File: config.mk
export PLATFORM = asap7
export DESIGN_NAME = btn_conditioner
export DESIGN_NICKNAME = d
export VERILOG_FILES = /design/src/rtl/btn_conditioner.sv
export SDC_FILE = /design/constraint.sdc
export NUM_CORES = 1
export LEC_CHECK = 0
export ABC_AREA = 1
export BUFFER_PORTS_ARGS = -buffer_cell BUFx2_ASAP7_75t_R
export CAP_MARGIN = 40
export CORE_MARGIN = 0.5
export CORE_UTILIZATION = 40
export CORNER = BC
export CTS_BUF_LIST = BUFx8_ASAP7_75t_R BUFx16f_ASAP7_75t_R
export CTS_CLUSTER_DIAMETER = 20
export CTS_CLUSTER_SIZE = 16
export DETAILED_ROUTE_END_ITERATION = 8
export GPL_ROUTABILITY_DRIVEN = 0
export PLACE_DENSITY = 0.63
export SLEW_MARGIN = 20
export SYNTH_ARGS = -nofsm -noshare
export SYNTH_HDL_FRONTEND = slang
export SYNTH_SLANG_ARGS = --single-unit
File: constraint.sdc
# times in ps, capacitances in fF
create_clock -name clk -period 350 [get_ports clk]
set_input_delay 35 -clock clk [delete_from_list [all_inputs] [get_ports clk]]
set_output_delay 35 -clock clk [all_outputs]
set_load 2 [all_outputs]
File: src/rtl/btn_conditioner.sv
// btn_conditioner: per-button input conditioner.
// Turns a raw, asynchronous, bouncing button level into a clean debounced
// level plus single-cycle press/release pulses, with optional auto-repeat.
// Optional feature macro: BTN_AUTOREPEAT_EN. When it is defined, btn_repeat
// pulses while the button is held. Otherwise btn_repeat is tied to 0.
module btn_conditioner #(
  parameter int DEBOUNCE_CYCLES = 1_000_000,
  parameter bit BTN_ACTIVE_LOW  = 1'b1,
  parameter int REPEAT_DELAY    = 25_000_000,
  parameter int REPEAT_PERIOD   = 5_000_000
) (
  input  logic clk,
  input  logic rst_n,
  input  logic btn_in,
  output logic btn_level,
  output logic btn_rise,
  output logic btn_fall,
  output logic btn_repeat
);

  localparam int CNT_W = $clog2(DEBOUNCE_CYCLES + 1);
  localparam logic [CNT_W-1:0] CNT_MAX = CNT_W'(DEBOUNCE_CYCLES);
  localparam logic RELEASED_RAW = BTN_ACTIVE_LOW ? 1'b1 : 1'b0;

  typedef enum logic [1:0] {
    RELEASED,
    PRESS_WAIT,
    PRESSED,
    RELEASE_WAIT
  } state_t;

  // Parameter values that would make the counters meaningless are stopped at elaboration
  if (DEBOUNCE_CYCLES < 1 || REPEAT_DELAY < 1 || REPEAT_PERIOD < 1) begin : g_bad_params
    $error("btn_conditioner: DEBOUNCE_CYCLES, REPEAT_DELAY and REPEAT_PERIOD must be >= 1");
  end

  logic             sync_q1;
  logic             sync_q2;
  logic             p;
  state_t           state;
  state_t           state_nxt;
  logic [CNT_W-1:0] cnt;
  logic [CNT_W-1:0] cnt_nxt;
  logic             level_nxt;
  logic             rise_nxt;
  logic             fall_nxt;

  // Two-flop synchroniser; reset loads the released raw level so no false press appears
  always_ff @(posedge clk) begin
    if (!rst_n) begin
      sync_q1 <= RELEASED_RAW;
      sync_q2 <= RELEASED_RAW;
    end else begin
      sync_q1 <= btn_in;
      sync_q2 <= sync_q1;
    end
  end

  assign p = (sync_q2 != RELEASED_RAW);

  // State register, debounce counter and registered level/pulse outputs
  always_ff @(posedge clk) begin
    if (!rst_n) begin
      state     <= RELEASED;
      cnt       <= '0;
      btn_level <= 1'b0;
      btn_rise  <= 1'b0;
      btn_fall  <= 1'b0;
    end else begin
      state     <= state_nxt;
      cnt       <= cnt_nxt;
      btn_level <= level_nxt;
      btn_rise  <= rise_nxt;
      btn_fall  <= fall_nxt;
    end
  end

  // Next-state logic: a change is accepted only after it has been stable long enough.
  // The counter never exceeds CNT_MAX, so it cannot wrap.
  always_comb begin
    state_nxt = state;
    cnt_nxt   = cnt;
    case (state)
      RELEASED: begin
        if (p) begin
          state_nxt = PRESS_WAIT;
          cnt_nxt   = CNT_W'(1);
        end else begin
          cnt_nxt = '0;
        end
      end
      PRESS_WAIT: begin
        if (!p) begin
          state_nxt = RELEASED;
          cnt_nxt   = '0;
        end else if (cnt >= CNT_MAX) begin
          state_nxt = PRESSED;
          cnt_nxt   = '0;
        end else begin
          cnt_nxt = cnt + CNT_W'(1);
        end
      end
      PRESSED: begin
        if (!p) begin
          state_nxt = RELEASE_WAIT;
          cnt_nxt   = CNT_W'(1);
        end else begin
          cnt_nxt = '0;
        end
      end
      RELEASE_WAIT: begin
        if (p) begin
          state_nxt = PRESSED;
          cnt_nxt   = '0;
        end else if (cnt >= CNT_MAX) begin
          state_nxt = RELEASED;
          cnt_nxt   = '0;
        end else begin
          cnt_nxt = cnt + CNT_W'(1);
        end
      end
      default: begin
        state_nxt = RELEASED;
        cnt_nxt   = '0;
      end
    endcase
  end

  // Output logic: pulses only on completed debounce transitions, never on bounce-backs
  always_comb begin
    rise_nxt  = (state == PRESS_WAIT) && (state_nxt == PRESSED);
    fall_nxt  = (state == RELEASE_WAIT) && (state_nxt == RELEASED);
    level_nxt = btn_level;
    if (rise_nxt) begin
      level_nxt = 1'b1;
    end else if (fall_nxt) begin
      level_nxt = 1'b0;
    end
  end

`ifdef BTN_AUTOREPEAT_EN
  localparam int RPT_W = $clog2(REPEAT_DELAY + REPEAT_PERIOD + 1);
  localparam logic [RPT_W-1:0] RPT_FIRST = RPT_W'(REPEAT_DELAY);
  localparam logic [RPT_W-1:0] RPT_NEXT  = RPT_W'(REPEAT_DELAY + REPEAT_PERIOD);

  logic [RPT_W-1:0] rpt_cnt;
  logic [RPT_W-1:0] rpt_cnt_nxt;
  logic [RPT_W-1:0] rpt_inc;
  logic             repeat_nxt;

  assign rpt_inc = rpt_cnt + RPT_W'(1);

  // Repeat counter: counts while held stable in PRESSED, holds during a release bounce.
  // After the first pulse it folds back to RPT_FIRST every period, so it never wraps.
  always_comb begin
    rpt_cnt_nxt = rpt_cnt;
    repeat_nxt  = 1'b0;
    if (state_nxt == RELEASED || state == PRESS_WAIT) begin
      rpt_cnt_nxt = '0;
    end else if (state == PRESSED && state_nxt == PRESSED) begin
      if (rpt_inc == RPT_FIRST) begin
        repeat_nxt  = 1'b1;
        rpt_cnt_nxt = rpt_inc;
      end else if (rpt_inc == RPT_NEXT) begin
        repeat_nxt  = 1'b1;
        rpt_cnt_nxt = RPT_FIRST;
      end else begin
        rpt_cnt_nxt = rpt_inc;
      end
    end
  end

  // Repeat counter and registered repeat pulse
  always_ff @(posedge clk) begin
    if (!rst_n) begin
      rpt_cnt    <= '0;
      btn_repeat <= 1'b0;
    end else begin
      rpt_cnt    <= rpt_cnt_nxt;
      btn_repeat <= repeat_nxt;
    end
  end
`else
  assign btn_repeat = 1'b0;
`endif

endmodule

==> key figures <==
GRT
  • All-Layer GR Usage: 0.0517
  • Vias in the first global route: about 1100
  • Total gr overflow: 0
  • Largest net degree at the start of global routing: 17
  • First-pass GRT wire length: approximately 450 microns

Setup path
  • Crit start category: flip-flop
  • CP Cell Sequence: NOR2x2 -> NAND2x2 -> NOR2x1 -> AOI21x1 -> NAND2x2 -> AOI21x1
  • Setup CP Type: flip-flop to flip-flop
  • Worst-path maximum fanout: 16
  • Cell family with most CP delay: simple AND/OR/NAND/NOR gates
  • CP arrival: approximately 220 ps
  • CP peak stage delay: just under 50 ps
  • Crit end category: flip-flop
  • Worst endpoint required time: between 300 and 400 ps
  • Buf+Inv Stages, Crit Path: 0
  • CP max stage cell: DFFHQNx1

Power
  • PD cells: between 9000 and 10000 nW/um^2
  • Post-layout total power: 225 uW
  • Peak supply drop: approximately 2.6 mV
  • Static Leak: roughly 0.013 uW

Floorplan
  • Initial Utilization: 0.419
  • Die area: between 60 and 70 sq um
  • CORE AREA: about 50 sq um
  • Core Rows: 26
  • Die W: just over 8 microns
  • Die height: around 8.3 microns
  • Io pins: 7

STA
  • Setup ws final: around 150 ps
  • Slew headroom: 0.761
  • Final Hold Viols: 0
  • Setup TNS: 0 ps
  • Setup violators final: 0
  • Slew @ Worst Pin: around 77 ps
  • RSZ-0062 raised after global routing: false
  • Max-slew violations: 0
  • Post-layout min period: 197 ps
  • Final Cycle Share: 0.562
  • Fmax: about 5100 MHz
  • Final Skew: between 2 and 2.5 ps

CTS
  • Resized cells post-CTS: 0
  • CTS root buf: BUFx8
  • Worst-path clk slew: approximately 15 ps
  • Worst skew pair latency: around 36 ps
  • TritonCTS clock tree: done
  • CTS Hold Bufs: 0
  • H-Tree Depth: 1
  • Post-CTS setup buffer count: 0
  • Clock sink count: 27
  • CTS Buffer Depth: 2
  • CTS Buf Count: 3

Yosys
  • Sequential share of the synthesized area: 0.373
  • Yosys reg bits: 27
  • Count of cell types in the netlist: 23
  • Mapped Cells: ~160
  • Mapped Nets: about 170
  • Mapped cell area: around 21 sq um
  • Synthesis Warnings: 1
  • Syn Area/Cell: 0.130 sq um

Placement
  • Port Buffers: 5
  • Setup slack at placement: around 150 ps
  • Placed cell area: 22.6 sq um
  • Final HPWL DP: between 150 and 200 microns

Finish
  • Post-Route Utilization: 0.465
  • Layout cell share with drive strength beyond 1: 0.213
  • N_diodes: 0
  • Synth-to-layout area growth: 11.0%
  • Final instance area: between 20 and 25 sq um
  • Nets@finish: roughly 170

Route
  • Post-DRT Antenna Nets: 0
  • Drt pass-1 iters: 2
  • Avg WL per Cell: 1.14 microns
  • Drt total wl: about 250 microns
  • Vias post-DR: 1163
  • Vias per cell: 5.26
  • Iter 0 DRT Violations: 16
  • Drt drc: 0

Worst hold path
  • Hold Crit Class: input pin to flip-flop

Run
  • Max-capacitance violation count: 0

Outcome
  • Status: finished, final reports clean
## synth_stat cells
library cell   n  area share
AND2x2         6       0.025
AND3x1         3       0.012
AND4x2         4       0.022
AO21x1         3       0.012
AOI21x1       10       0.055
BUFx12f        1       0.012
BUFx2          2      0.0069
DFFHQNx1      27        0.37
INVx1         21       0.044
INVx2          1      0.0028
INVx3          1      0.0035
NAND2x1       18       0.075
NAND2x2        3       0.021
NAND3x1        3       0.023
NOR2x1        32        0.13
NOR2x2         1      0.0069
NOR3x1         7       0.053
OA21x2         1      0.0048
OAI21x1        8       0.044
OR2x2          2      0.0083
TIELOx1        1      0.0021
XNOR2x2        3       0.023
XOR2x2         5       0.038
## state kept, by name, indices dropped and copies added, names as in the netlist
signal / flops
btn_fall: 1
btn_level: 1
btn_rise: 1
cnt: 20
state: 2
sync_q1: 1
sync_q2: 1
## where the power goes
group / internal (uW) / total [uW] / switching, uW
registers: 117 / 117 / 0.680
logic: 1.30 / 3.60 / 2.29
clock network: 64.7 / 104 / 38.9
## stage by stage
stage,hold WS (ps),instances
3_5_place_dp,29.3,217
3_3_place_gp,29.0,217
4_1_cts,7.31,221
5_1_grt,7.70,221
6_report,7.78,221
2_1_floorplan,28.7,163
## placed cells by master (no fill, tap or decap), drive strengths merged
cell / netlist / routed
AND2: 6 / 6
AND3: 3 / 3
AND4: 4 / 4
AO21: 3 / 3
AOI21: 10 / 10
BUF: 3 / 9
DFFHQN: 27 / 27
INV: 23 / 23
NAND2: 21 / 21
NAND3: 3 / 3
NOR2: 33 / 33
NOR3: 7 / 7
OA21: 1 / 1
OAI21: 8 / 8
OR2: 2 / 2
TIELO: 1 / 1
XNOR2: 3 / 3
XOR2: 5 / 5
## logic make-up (layout without fill, tap and decap cells)
logic type,Yosys count,count (layout),synth area share
XOR/XNOR,8,8,0.0608
AND/OR/NAND/NOR,79,79,0.378
buffers and inverters,26,32,0.0691
other,1,1,0.00207
flip-flops,27,27,0.373
AO/OA/AOI/OAI,22,22,0.117
## final timing paths
kind | start | endpoint | slack [ps] | cells after the start
max | cnt[17]$_SDFF_PN0_ | cnt[17]$_SDFF_PN0_ | 153 | 6
max reg2reg | cnt[17]$_SDFF_PN0_ | cnt[17]$_SDFF_PN0_ | 153 | 6
min reg2reg | sync_q1$_SDFF_PN1_ | sync_q2$_SDFF_PN1_ | 29 | 1
min | rst_n | sync_q2$_SDFF_PN1_ | 8 | 2
## metal layers
metal	global-route usage	routed length, microns
M2	0.119	112
M3	0.0975	120
M4	0.0148	10
M5	0.0206	6
M6	0	0
M7	0	0
## worst reg2reg max path, stage delays in order (launching register included)
cell	delay, ps
DFFHQNx1	50
NOR2x2	18
NAND2x2	14
NOR2x1	14
AOI21x1	29
NAND2x2	39
AOI21x1	21
## final cells by class
class / instances / area [sq um]
Fill cell: 252 / 27.0
Timing Repair Buffer: 5 / 0.365
Multi-Input combinational cell: 109 / 11.7
Inverter: 23 / 1.05
Tap cell: 52 / 1.52
Clock buffer: 4 / 0.846
Sequential cell: 27 / 7.87
Tie cell: 1 / 0.0437
No activity file was read; power rests on OpenSTA's default activity.
